**config.mk**
```make
export PLATFORM = asap7
export DESIGN_NAME = shift_loop_ctrl
export DESIGN_NICKNAME = d
export VERILOG_FILES = /design/src/rtl/shift_pkg.sv /design/src/rtl/shift_loop_ctrl.sv
export SDC_FILE = /design/constraint.sdc
export NUM_CORES = 1
export LEC_CHECK = 0
export CAP_MARGIN = 30
export CELL_PAD_IN_SITES_DETAIL_PLACEMENT = 1
export CELL_PAD_IN_SITES_GLOBAL_PLACEMENT = 1
export CORE_MARGIN = 0.75
export CORE_UTILIZATION = 53
export CORNER = BC
export CTS_CLUSTER_DIAMETER = 8
export DETAILED_ROUTE_END_ITERATION = 10
export DONT_BUFFER_PORTS = 1
export GPL_ROUTABILITY_DRIVEN = 0
export PLACE_DENSITY = 0.95
export SYNTH_ARGS = -nofsm -noshare
export SYNTH_HDL_FRONTEND = slang
export SYNTH_SLANG_ARGS = --single-unit
export TNS_END_PERCENT = 20
```
**constraint.sdc**
```tcl
# times in ps, capacitances in fF
create_clock -name clk -period 571 [get_ports clk]
set_input_delay 57.1 -clock clk [delete_from_list [all_inputs] [get_ports clk]]
set_output_delay 57.1 -clock clk [all_outputs]
set_load 5 [all_outputs]
```
**src/rtl/shift_pkg.sv**
```systemverilog
// Shared definitions for the shift-loop controller.
//   state_t        : controller state encoding (IDLE, SHIFT, DRAIN, DONE)
//   ERR_W_DEFAULT  : default width of the saturating mismatch counter
//   calc_cnt_w()   : cycle-counter width, clog2(WIDTH+DEPTH+1), so the
//                    counter can hold the last busy cycle index WIDTH+DEPTH
package shift_pkg;

    typedef enum logic [1:0] {
        IDLE  = 2'd0,
        SHIFT = 2'd1,
        DRAIN = 2'd2,
        DONE  = 2'd3
    } state_t;

    localparam int ERR_W_DEFAULT = 8;

    function automatic int calc_cnt_w(input int width, input int depth);
        return $clog2(width + depth + 1);
    endfunction

endpackage

```
**src/rtl/shift_loop_ctrl.sv**
```systemverilog
// Loopback / BIST sequencer for a DEPTH-stage serial shift register.
// A word accepted on the in_* handshake is driven LSB-first on ser_out; the
// shift register output (ser_in) is realigned by DEPTH cycles and recaptured.
// The recaptured word is presented on out_* together with a match flag and a
// saturating count of mismatching words.
// Ports:
//   clk, rst                     clock, synchronous active-low reset
//   in_valid/in_ready/in_data    word to send (in_ready decoded from state)
//   ser_out / ser_in             to shift register sin / from its sout
//   out_valid/out_ready/out_data recaptured word (held until consumed)
//   match                        out_data equals the sent word
//   busy                         controller not idle (decoded from state)
//   err_cnt                      saturating count of mismatching words
module shift_loop_ctrl
    import shift_pkg::*;
#(
    parameter int WIDTH = 8,
    parameter int DEPTH = 4,
    parameter int ERR_W = ERR_W_DEFAULT
) (
    input  logic             clk,
    input  logic             rst,
    input  logic             in_valid,
    output logic             in_ready,
    input  logic [WIDTH-1:0] in_data,
    output logic             ser_out,
    input  logic             ser_in,
    output logic             out_valid,
    input  logic             out_ready,
    output logic [WIDTH-1:0] out_data,
    output logic             match,
    output logic             busy,
    output logic [ERR_W-1:0] err_cnt
);

    localparam int CNT_W = calc_cnt_w(WIDTH, DEPTH);

    // Cycle k (k-th cycle after the accept edge) is tracked as cnt_q == k.
    localparam logic [CNT_W-1:0] CNT_ONE    = CNT_W'(1);
    localparam logic [CNT_W-1:0] SHIFT_LAST = CNT_W'(WIDTH);
    localparam logic [CNT_W-1:0] CAP_FIRST  = CNT_W'(DEPTH + 1);
    localparam logic [CNT_W-1:0] CAP_LAST   = CNT_W'(DEPTH + WIDTH);

    state_t             state_q;
    logic [CNT_W-1:0]   cnt_q;
    logic [WIDTH-1:0]   tx_q;
    logic [WIDTH-1:0]   rx_q;
    logic               ser_out_q;
    logic               out_valid_q;
    logic [WIDTH-1:0]   out_data_q;
    logic               match_q;
    logic [ERR_W-1:0]   err_cnt_q;

    logic [WIDTH-1:0]   rx_d;
    logic               tx_bit_d;
    logic               cap_en;
    logic [CNT_W-1:0]   cap_idx;

    // rx_d is the capture register including this cycle's ser_in bit, so the
    // final bit is already part of the word loaded into out_data at the end
    // of cycle WIDTH+DEPTH. tx_bit_d is the bit to drive in the next cycle.
    always_comb begin
        cap_en   = ((state_q == SHIFT) || (state_q == DRAIN)) &&
                   (cnt_q >= CAP_FIRST) && (cnt_q <= CAP_LAST);
        cap_idx  = cnt_q - CAP_FIRST;
        rx_d     = rx_q;
        tx_bit_d = 1'b0;
        for (int b = 0; b < WIDTH; b++) begin
            if (cap_en && (cap_idx == CNT_W'(b))) begin
                rx_d[b] = ser_in;
            end
            if (cnt_q == CNT_W'(b)) begin
                tx_bit_d = tx_q[b];
            end
        end
    end

    always_ff @(posedge clk) begin
        if (!rst) begin
            state_q     <= IDLE;
            cnt_q       <= '0;
            tx_q        <= '0;
            rx_q        <= '0;
            ser_out_q   <= 1'b0;
            out_valid_q <= 1'b0;
            out_data_q  <= '0;
            match_q     <= 1'b0;
            err_cnt_q   <= '0;
        end else begin
            case (state_q)
                IDLE: begin
                    ser_out_q <= 1'b0;
                    if (in_valid) begin
                        tx_q      <= in_data;
                        rx_q      <= '0;
                        ser_out_q <= in_data[0];
                        cnt_q     <= CNT_ONE;
                        state_q   <= SHIFT;
                    end
                end
                SHIFT, DRAIN: begin
                    cnt_q <= cnt_q + CNT_ONE;
                    rx_q  <= rx_d;
                    // Capture may overlap SHIFT when DEPTH < WIDTH, so the
                    // end-of-word check comes first and applies in both states.
                    if (cnt_q == CAP_LAST) begin
                        state_q     <= DONE;
                        cnt_q       <= '0;
                        ser_out_q   <= 1'b0;
                        out_valid_q <= 1'b1;
                        out_data_q  <= rx_d;
                        match_q     <= (rx_d == tx_q);
                        if ((rx_d != tx_q) && (err_cnt_q != '1)) begin
                            err_cnt_q <= err_cnt_q + ERR_W'(1);
                        end
                    end else if (cnt_q == SHIFT_LAST) begin
                        state_q   <= DRAIN;
                        ser_out_q <= 1'b0;
                    end else if (state_q == SHIFT) begin
                        ser_out_q <= tx_bit_d;
                    end
                end
                DONE: begin
                    // out_data is intentionally held after the handshake.
                    if (out_ready) begin
                        out_valid_q <= 1'b0;
                        state_q     <= IDLE;
                    end
                end
                default: begin
                    state_q <= IDLE;
                end
            endcase
        end
    end

    assign in_ready  = (state_q == IDLE);
    assign busy      = (state_q != IDLE);
    assign ser_out   = ser_out_q;
    assign out_valid = out_valid_q;
    assign out_data  = out_data_q;
    assign match     = match_q;
    assign err_cnt   = err_cnt_q;

endmodule

```
Word level (Yosys, flattened, before mapping)
Cells that the tools add are included.

word-level totals
  flip-flop bits (word level) = 41
  input bits = 13
  output and inout port bits = 21
  logic and storage cells = 101

operators by class
  add/sub/neg operators = 3
  magnitude comparators = 2
  equality and inequality tests = 27
  muxes and demuxes = 34
  reductions and logical operators = 26

operators by type and width
  operator             count
  $eq 4x3->1 const B   8
  $mux 1               22
  $eq 4x2->1 const B   4
  $pmux 8 s2           1
  $logic_and 1x1->1    11
  $reduce_and 3->1     3
  $add 8x1->8 const B  1
  $eq 4x1->1 const B   2
  $eq 4x4->1 const B   2
  $eq 8x8->1           1
  $logic_not 4->1      2
  $mux 2               4
  $mux 4               2
  $mux 8               1
  $ne 8x8->1           1
  $ne 8x8->1 const B   1
  $pmux 4 s2           1
  $reduce_and 2->1     4
  $ne 2x2->1 const B   3
  $pmux 2 s3           1
  $reduce_bool 2->1    3
  $add 4x1->4 const B  1
  $eq 2x2->1 const B   2
  $ge 4x3->1 const B   1
  other kinds (9)      10

Longest topological paths before layout
Gate-level depths: netlist (run 1).

  depth after elaboration = 13
  gate-level depth with buffers = 10
  depth with buffers taken out = 8

Worst setup path before layout (run 1)
OpenSTA, ideal clock, no wires.

  path type = reg-to-reg
  start point = register state_q[1]
  end point = register err_cnt_q[0], in the netlist err_cnt[0]
  library setup time = 15.2 ps
  data arrival time = 252.6 ps
  required time = 555.8 ps
  slack = 303.2 ps
  stages on the path, launching flop included = 11
  path buffers = 2
  period minus slack after synthesis = 267.8 ps
  cell sequence = DFFHQNx1 > BUFx6f > XOR2x2 > AND5x2 > OR3x2 > AND5x2 > AND5x2 > NAND2x2 > BUFx12f > NAND2x1 > AND3x2

on the way
  cells in the longest elaborated chain, start to end = 9
  elaborated cells on any way between the ends = 25
  those cells by class = eq/ne: 3; mux: 8; reduce/logical: 14

ends and longest elaborated chain
  item                                      RTL line                                      RTL
  start, declared                           shift_loop_ctrl.sv:44                         state_t state_q;
  start signal, assigned                    shift_loop_ctrl.sv:80                         state_q <= IDLE;
  start signal, assigned                    shift_loop_ctrl.sv:98                         state_q <= SHIFT;
  start signal, assigned                    shift_loop_ctrl.sv:107                        state_q <= DONE;
  $eq 2x1->1 or $eq 2x2->1 (tied branches)  shift_loop_ctrl.sv:63, shift_loop_ctrl.sv:90
  $logic_or 1x1->1                          shift_loop_ctrl.sv:63                         cap_en = ((state_q == SHIFT) || (state_q == DRAIN)) &&
  $logic_and 1x1->1                         shift_loop_ctrl.sv:63
  $logic_and 1x1->1                         shift_loop_ctrl.sv:64                         (cnt_q >= CAP_FIRST) && (cnt_q <= CAP_LAST);
  $logic_and 1x1->1                         shift_loop_ctrl.sv:69                         if (cap_en && (cap_idx == CNT_W'(b))) begin
  $mux 1                                    shift_loop_ctrl.sv:69
  $ne 8x8->1                                shift_loop_ctrl.sv:113                        if ((rx_d != tx_q) && (err_cnt_q != '1)) begin
  $logic_and 1x1->1                         shift_loop_ctrl.sv:113
  $reduce_and 3->1 (no source line) (*)     n/a
  end signal, assigned                      shift_loop_ctrl.sv:114                        err_cnt_q <= err_cnt_q + ERR_W'(1);
  end, declared                             shift_loop_ctrl.sv:52                         logic [ERR_W-1:0] err_cnt_q;

Every way passes the cells marked *; elsewhere a longest branch is shown, timed or not.
A chain may end at the register's enable or synchronous reset.

Worst setup path in the final report (run 1)
  start point = register state_q[1]
  end point = register err_cnt_q[4], in the netlist err_cnt[4]

Same word-level chain as after synthesis.

==> results.json, run 1 <==
{
  "die_h_um": 9.92,
  "synth_area_um2": 37.6,
  "clkTransAtPathRegs_ps": 28,
  "r2r_end": "err_cnt[4]",
  "grt_max_degree": 34,
  "finalSetupTns_ps": 0,
  "drive_gt1_share_pct": 33.8,
  "grt_first_pass_wirelength_um": 1210,
  "critPathKind": "flop to flop",
  "routed_via_density": 7.33,
  "hold_viol_final": 0,
  "drt-initial-drc-count": 69,
  "crit_top_cell": "AO21x1",
  "irDropWorstVdd_mv": 1.26,
  "fillers": 515,
  "whs_ps": 14.3,
  "worst-path-max-fanout": 15,
  "ys_seq_area_share_pct": 31.8,
  "ys_ff_latch": 41,
  "slowest_delay_ps": 69,
  "grt.overflow.total": 0,
  "path_cells": "XNOR2x1, OR4x1, AO21x1, AND5x2, NAND2x2, AND4x2, AO21x1",
  "setup_viol": 0,
  "powerDensity_nw_per_um2": 5520,
  "drtPass1Iterations": 2,
  "required_ps": 603,
  "cts_resized": 0,
  "core_um2": 67.8,
  "slew_headroom_pct": 68.8,
  "fin_crit_sh_pct": 54.7,
  "regToRegSetupSlack_ps": 259,
  "p_leak_nw": 24.0,
  "remaining_drc_errors": 0,
  "die_w_um": 9.92,
  "global_route.usage.m4_pct": 3.31,
  "insertion_delay_ps": 40,
  "wl_per_cell_um": 2.09,
  "cts-hold-fix-buffers": 0,
  "die_area_um2": 98.4,
  "track_usage_pct": 9.52,
  "io_buffers": 0,
  "syn_inst": 307,
  "clock_path_buffers": 2,
  "grtUsagem2_pct": 19.9,
  "grt_use_m3_pct": 20.6,
  "syn2layout_area_growth_pct": 1.48,
  "drt-total-wl_um": 743,
  "avgSynthCellArea_um2": 0.122,
  "yosys_warnings": 1,
  "dp_slack_ps": 264,
  "htree_levels": 2,
  "crit_end": "err_cnt[4]",
  "grt_pass1_vias": 2605,
  "hold_class": "input port to flop",
  "regToRegStartpoint": "state_q[1]",
  "clock_skew_ps": 3.97,
  "gr-max-usage-layer": "M3",
  "ant_nets": 0,
  "post-cts-setup-buffers": 0,
  "layout_min_cycle_time_ps": 312,
  "clock_sinks": 41,
  "clock.fmax_mhz": 3200,
  "worst_path_max_delay_cell": "OR4x1",
  "rsz0062_at_grt": "no",
  "num_vias": 2608,
  "ys_types": 34,
  "startpoint": "state_q[1]",
  "cts_tree": "done",
  "reg2regPathDepth": 7,
  "crit_path_start_kind": "flop",
  "rows": 30,
  "fin_ws_ps": 259,
  "pin_count": 34,
  "start_util_pct": 55.4,
  "cp-end-kind": "flop",
  "clock-root-buffer": "BUFx2",
  "antenna_cells": 0,
  "dp_hpwl_um": 551,
  "drv_cap": 0,
  "drv_slew": 0,
  "arrival_ps": 344,
  "min_path_cells": 1,
  "worst_pin_slew_ps": 100,
  "syn-num-nets": 320,
  "status": "complete, no violations",
  "fin_nets": 309,
  "cts_made_buffers": 5
}
[Yosys cell counts]
| cell | count | area share [%] |
|---|---|---|
| DFFHQNx1 | 41 | 32 |
| INVx1 | 40 | 4.7 |
| AO21x1 | 23 | 5.4 |
| NAND2x1 | 23 | 5.4 |
| NOR2x1 | 22 | 5.1 |
| OA211x2 | 22 | 6.8 |
| OA21x2 | 22 | 6.0 |
| AND2x2 | 19 | 4.4 |
| OR3x1 | 13 | 3.0 |
| BUFx2 | 12 | 2.3 |
| AND3x1 | 8 | 1.9 |
| AND3x2 | 6 | 1.6 |
| OAI21x1 | 6 | 1.9 |
| OR2x2 | 6 | 1.4 |
| AND5x2 | 5 | 3.9 |
| AOI21x1 | 5 | 1.6 |
| AOI211x1 | 4 | 1.9 |
| AND4x2 | 3 | 0.93 |
| AND5x1 | 3 | 0.93 |
| BUFx4f | 3 | 0.93 |
| OR4x1 | 3 | 0.82 |
| AO31x2 | 2 | 1.2 |
| NAND2x2 | 2 | 0.78 |
| OA222x2 | 2 | 0.93 |
| OR3x2 | 2 | 0.54 |
| OR5x1 | 2 | 0.62 |
| AND4x1 | 1 | 0.27 |
| BUFx12f | 1 | 0.70 |
| BUFx5 | 1 | 0.31 |
| BUFx6f | 1 | 0.39 |
| OAI22x1 | 1 | 0.39 |
| OR3x4 | 1 | 0.35 |
| XNOR2x1 | 1 | 0.47 |
| XOR2x2 | 1 | 0.43 |
[layout by cell type, fill, tap and decap left out, types with 3 or more instances in the layout]
cell	n
DFFHQNx1	41
INVx1	40
NAND2x1	23
AO21x1	23
NOR2x1	22
OA211x2	22
OA21x2	22
AND2x2	19
OR3x1	13
AND3x1	8
OR2x2	6
OAI21x1	6
AND3x2	6
BUFx2	6
AND5x2	5
AOI21x1	5
AOI211x1	4
OR4x1	3
AND4x2	3
AND5x1	3
[state kept, by name (all words and copies together), names as in the netlist]
name / flops
err_cnt: 8
out_data: 8
rx_q: 8
tx_q: 8
cnt_q: 4
state_q: 2
match: 1
out_valid: 1
ser_out: 1
[logic make-up after synthesis]
group | count (synthesis) | share of synthesized area (%)
buf+inv | 58 | 9.32
flops | 41 | 31.8
simple gates | 119 | 31.9
compound gates | 87 | 26.0
xor+xnor | 2 | 0.893
[routing by layer]
metal	wire [µm]	vias to the layer above
M4	58	23
M2	291	1423
M3	375	128
M6	0	0
M1	-	1034
M5	18	0
M7	0	-
[worst max-delay path, delay by kind of cell (launching register included)]
family	cells	cell delay (ps)
AOI/OAI and AO/OA	2	40
xor gates and xnor gates	1	46
DFF	1	66
and+or+nand+nor	4	142
[layout make-up]
type,instances,area (µm²),area share [%]
multi-input cells,208,22.1,58.0
flip-flops and latches,41,12.0,31.4
inverters,40,1.75,4.59
well taps,60,1.75,4.59
clock buffers,7,0.554,1.45
[through the flow]
step	utilization [%]	area (µm²)	power, mW	instances
after floorplan	-	37.6	0.164	307
after global placement	55.4	37.6	0.160	349
after detailed placement	55.4	37.6	0.161	349
after CTS	56.2	38.1	0.210	356
after global routing	56.2	38.1	0.215	356
final	56.2	38.1	0.210	356
[worst min path at each step]
stage / end / start / slack (ps)
2_1_floorplan: out_data[1] / out_data[1] / 39
3_3_place_gp: out_data[4] / out_data[4] / 41
3_5_place_dp: out_data[4] / out_data[4] / 41
4_1_cts: err_cnt[5] / rst / 14
5_1_grt: err_cnt[5] / rst / 13
6_report: err_cnt[5] / rst / 14
[where the power goes]
part	switching (mW)	leakage, nW	total [mW]	internal (mW)
clock network	0.0348	0.348	0.0531	0.0183
logic	0.0210	17.0	0.0401	0.0191
registers	0.00568	6.72	0.117	0.112
Note: power is estimated with default switching activity, not from simulation.
==> inputs of run 2 (changes only) <==
--- a/config.mk
+++ b/config.mk
@@ -5,17 +5,18 @@
 export SDC_FILE = /design/constraint.sdc
 export NUM_CORES = 1
 export LEC_CHECK = 0
+export ABC_AREA = 1
 export CAP_MARGIN = 30
 export CELL_PAD_IN_SITES_DETAIL_PLACEMENT = 1
 export CELL_PAD_IN_SITES_GLOBAL_PLACEMENT = 1
 export CORE_MARGIN = 0.75
-export CORE_UTILIZATION = 53
+export CORE_UTILIZATION = 45
 export CORNER = BC
 export CTS_CLUSTER_DIAMETER = 8
 export DETAILED_ROUTE_END_ITERATION = 10
 export DONT_BUFFER_PORTS = 1
 export GPL_ROUTABILITY_DRIVEN = 0
-export PLACE_DENSITY = 0.95
+export PLACE_DENSITY = 0.87
 export SYNTH_ARGS = -nofsm -noshare
 export SYNTH_HDL_FRONTEND = slang
 export SYNTH_SLANG_ARGS = --single-unit
==> constraint.sdc (replaced) <==
# times in ps, capacitances in fF
create_clock -name clk -period 257 [get_ports clk]
set_input_delay 25.7 -clock clk [delete_from_list [all_inputs] [get_ports clk]]
set_output_delay 25.7 -clock clk [all_outputs]
set_load 5 [all_outputs]
==> results.json, run 2 <==
{
  "status": "complete, no violations",
  "insertion_delay_ps": 41,
  "irDropWorstVdd_mv": 2.85,
  "htree_levels": 2,
  "wl_per_cell_um": 2.15,
  "whs_ps": 0.227,
  "die_area_um2": 126,
  "critPathKind": "flop to flop",
  "slowest_delay_ps": 52,
  "required_ps": 289,
  "finalSetupTns_ps": 0,
  "drv_slew": 0,
  "syn2layout_area_growth_pct": 19.5,
  "multi_input_area_um2": 28.1,
  "rsz0062_at_grt": "yes",
  "path_cells": "NOR2x1, BUFx3, NAND2x2, NAND2x2, OAI21x1, INVx1, OAI21x1, AOI21x1, NAND3x1, OAI21x1, AND2x2, NOR2x2",
  "synth.area.top_cells": "DFFHQNx1 28%, AOI21x1 7.6%, NAND3x1 7.5%",
  "drt-initial-drc-count": 60,
  "worst-path-max-fanout": 8,
  "avgSynthCellArea_um2": 0.119,
  "yosys_warnings": 1,
  "antenna_cells": 0,
  "synth_ff_type": "DFFHQNx1",
  "num_vias": 3334,
  "slew_headroom_pct": 69.3,
  "remaining_drc_errors": 0,
  "worst_path_max_delay_cell": "DFFHQNx1",
  "setup_viol": 0,
  "die_w_um": 11.2,
  "yosys.area.top_type": "DFFHQNx1",
  "clock_sinks": 41,
  "routed_via_density": 6.79,
  "drive_gt1_share_pct": 39.0,
  "seq_area_um2": 12.0,
  "cp-end-kind": "flop",
  "layout_common_cells": "58 x INVx1, 40 x BUFx3, 39 x DFFHQNx1, 28 x AOI21x1, 28 x BUFx2",
  "synth_common_cells": "61 x INVx1, 41 x DFFHQNx1, 29 x NOR2x1, 28 x AOI21x1, 27 x NAND2x1",
  "track_usage_pct": 10.0,
  "clock-root-buffer": "BUFx2",
  "drv_cap": 0,
  "worst_pin_slew_ps": 98.2,
  "ys_types": 25,
  "syn-num-nets": 373,
  "min_path_cells": 2,
  "ys_ff_latch": 41,
  "reg2regPathDepth": 12,
  "io_buffers": 0,
  "layout_min_cycle_time_ps": 254,
  "grt.overflow.total": 0,
  "dp_hpwl_um": 764,
  "fin_crit_sh_pct": 98.9,
  "ys_seq_area_share_pct": 28.0,
  "start_util_pct": 46.5,
  "rows": 35,
  "crit_path_start_kind": "flop",
  "drt-total-wl_um": 1060,
  "p_total_mw": 0.519,
  "clock.fmax_mhz": 3930,
  "crit_top_cell": "OAI21x1",
  "async_flop_share_pct": 0,
  "final_common_cell": "INVx1",
  "fin_nets": 433,
  "p_leak_nw": 34.2,
  "grt_max_degree": 34,
  "powerDensity_nw_per_um2": 10200,
  "syn_inst": 360,
  "core_um2": 91.9,
  "placedInstanceArea_um2": 46.0,
  "cts_tree": "done",
  "arrival_ps": 287,
  "fillers": 698,
  "synth_area_um2": 42.7,
  "hold_viol_final": 0,
  "drtPass1Iterations": 4,
  "grt_pass1_vias": 3220,
  "cts_made_buffers": 5,
  "grt_first_pass_wirelength_um": 1570,
  "ant_nets": 0,
  "die_h_um": 11.2,
  "clock_path_buffers": 2,
  "final_cell_area_um2": 51.0,
  "clkTransAtPathRegs_ps": 29,
  "pin_count": 34,
  "hold_class": "input port to flop",
  "clock_skew_ps": 4.00,
  "yosysTopAreaCellShare_pct": 28.0,
  "synth.most_common_cell": "INVx1",
  "final_util_pct": 55.6
}
-- run 2: report_power, final --
group          switching, mW  internal [mW]
clock network         0.0801         0.0412
logic                 0.0847         0.0569
registers            0.00796          0.248
total                  0.173          0.346
-- run 2: through the flow --
step | setup slack, ps | cells
3_3_place_gp | 1.64 | 442
2_1_floorplan | 0.137 | 360
3_5_place_dp | -5.68 | 442
4_1_cts | 1.29 | 471
5_1_grt | -7.44 | 491
6_report | 2.86 | 491
-- run 2: metal layers --
layer	part of all wire, %	global-route usage, %	up-vias	wire length, µm
M1	-	-	1301	-
M2	36	21.3	1865	384
M3	55	22.7	149	576
M4	7.1	2.33	19	75
M5	1.8	1.71	0	19
M6	0	0	0	0
M7	0	0	-	0
-- run 2: timing repair --
action,in CTS,in global routing
setup buffers,1,20
hold buffers,20,0
endpoints found under the setup margin,5,8
gates resized for setup,1,17
pin swaps,0,26
hold endpoints to repair,34,0
-- run 2: final cells by class --
type	instances	area share, %
repair buffers	64	10.8
clock buffers	8	1.14
well taps	70	4.00
multi-input cells	245	55.0
flip-flops and latches	41	23.5
inverters	63	5.57
-- run 2: worst paths after layout --
path,startpoint,endpoint,slack [ps]
min,rst,err_cnt[7],0.2
max reg2reg,cnt_q[3],err_cnt[0],3
min reg2reg,err_cnt[7],err_cnt[7],40
max,cnt_q[3],err_cnt[0],3
-- run 2: kinds of logic (layout without fill, tap and decap cells) --
group                     count (synthesis)  after routing  share of synthesized area (%)
AOI/OAI and AO/OA                       115            115                           29.9
xor gates and xnor gates                  6              6                           2.25
DFF                                      41             41                           28.0
and+or+nand+nor                         124            124                           31.1
buffers and inverters                    74            135                           8.81
-- run 2: critical path: cells and delay by family, from the launching register on --
| family | cells | cell delay (ps) |
|---|---|---|
| and+or+nand+nor | 6 | 93 |
| DFF | 1 | 52 |
| AOI/OAI and AO/OA | 4 | 67 |
| buffers and inverters | 2 | 30 |
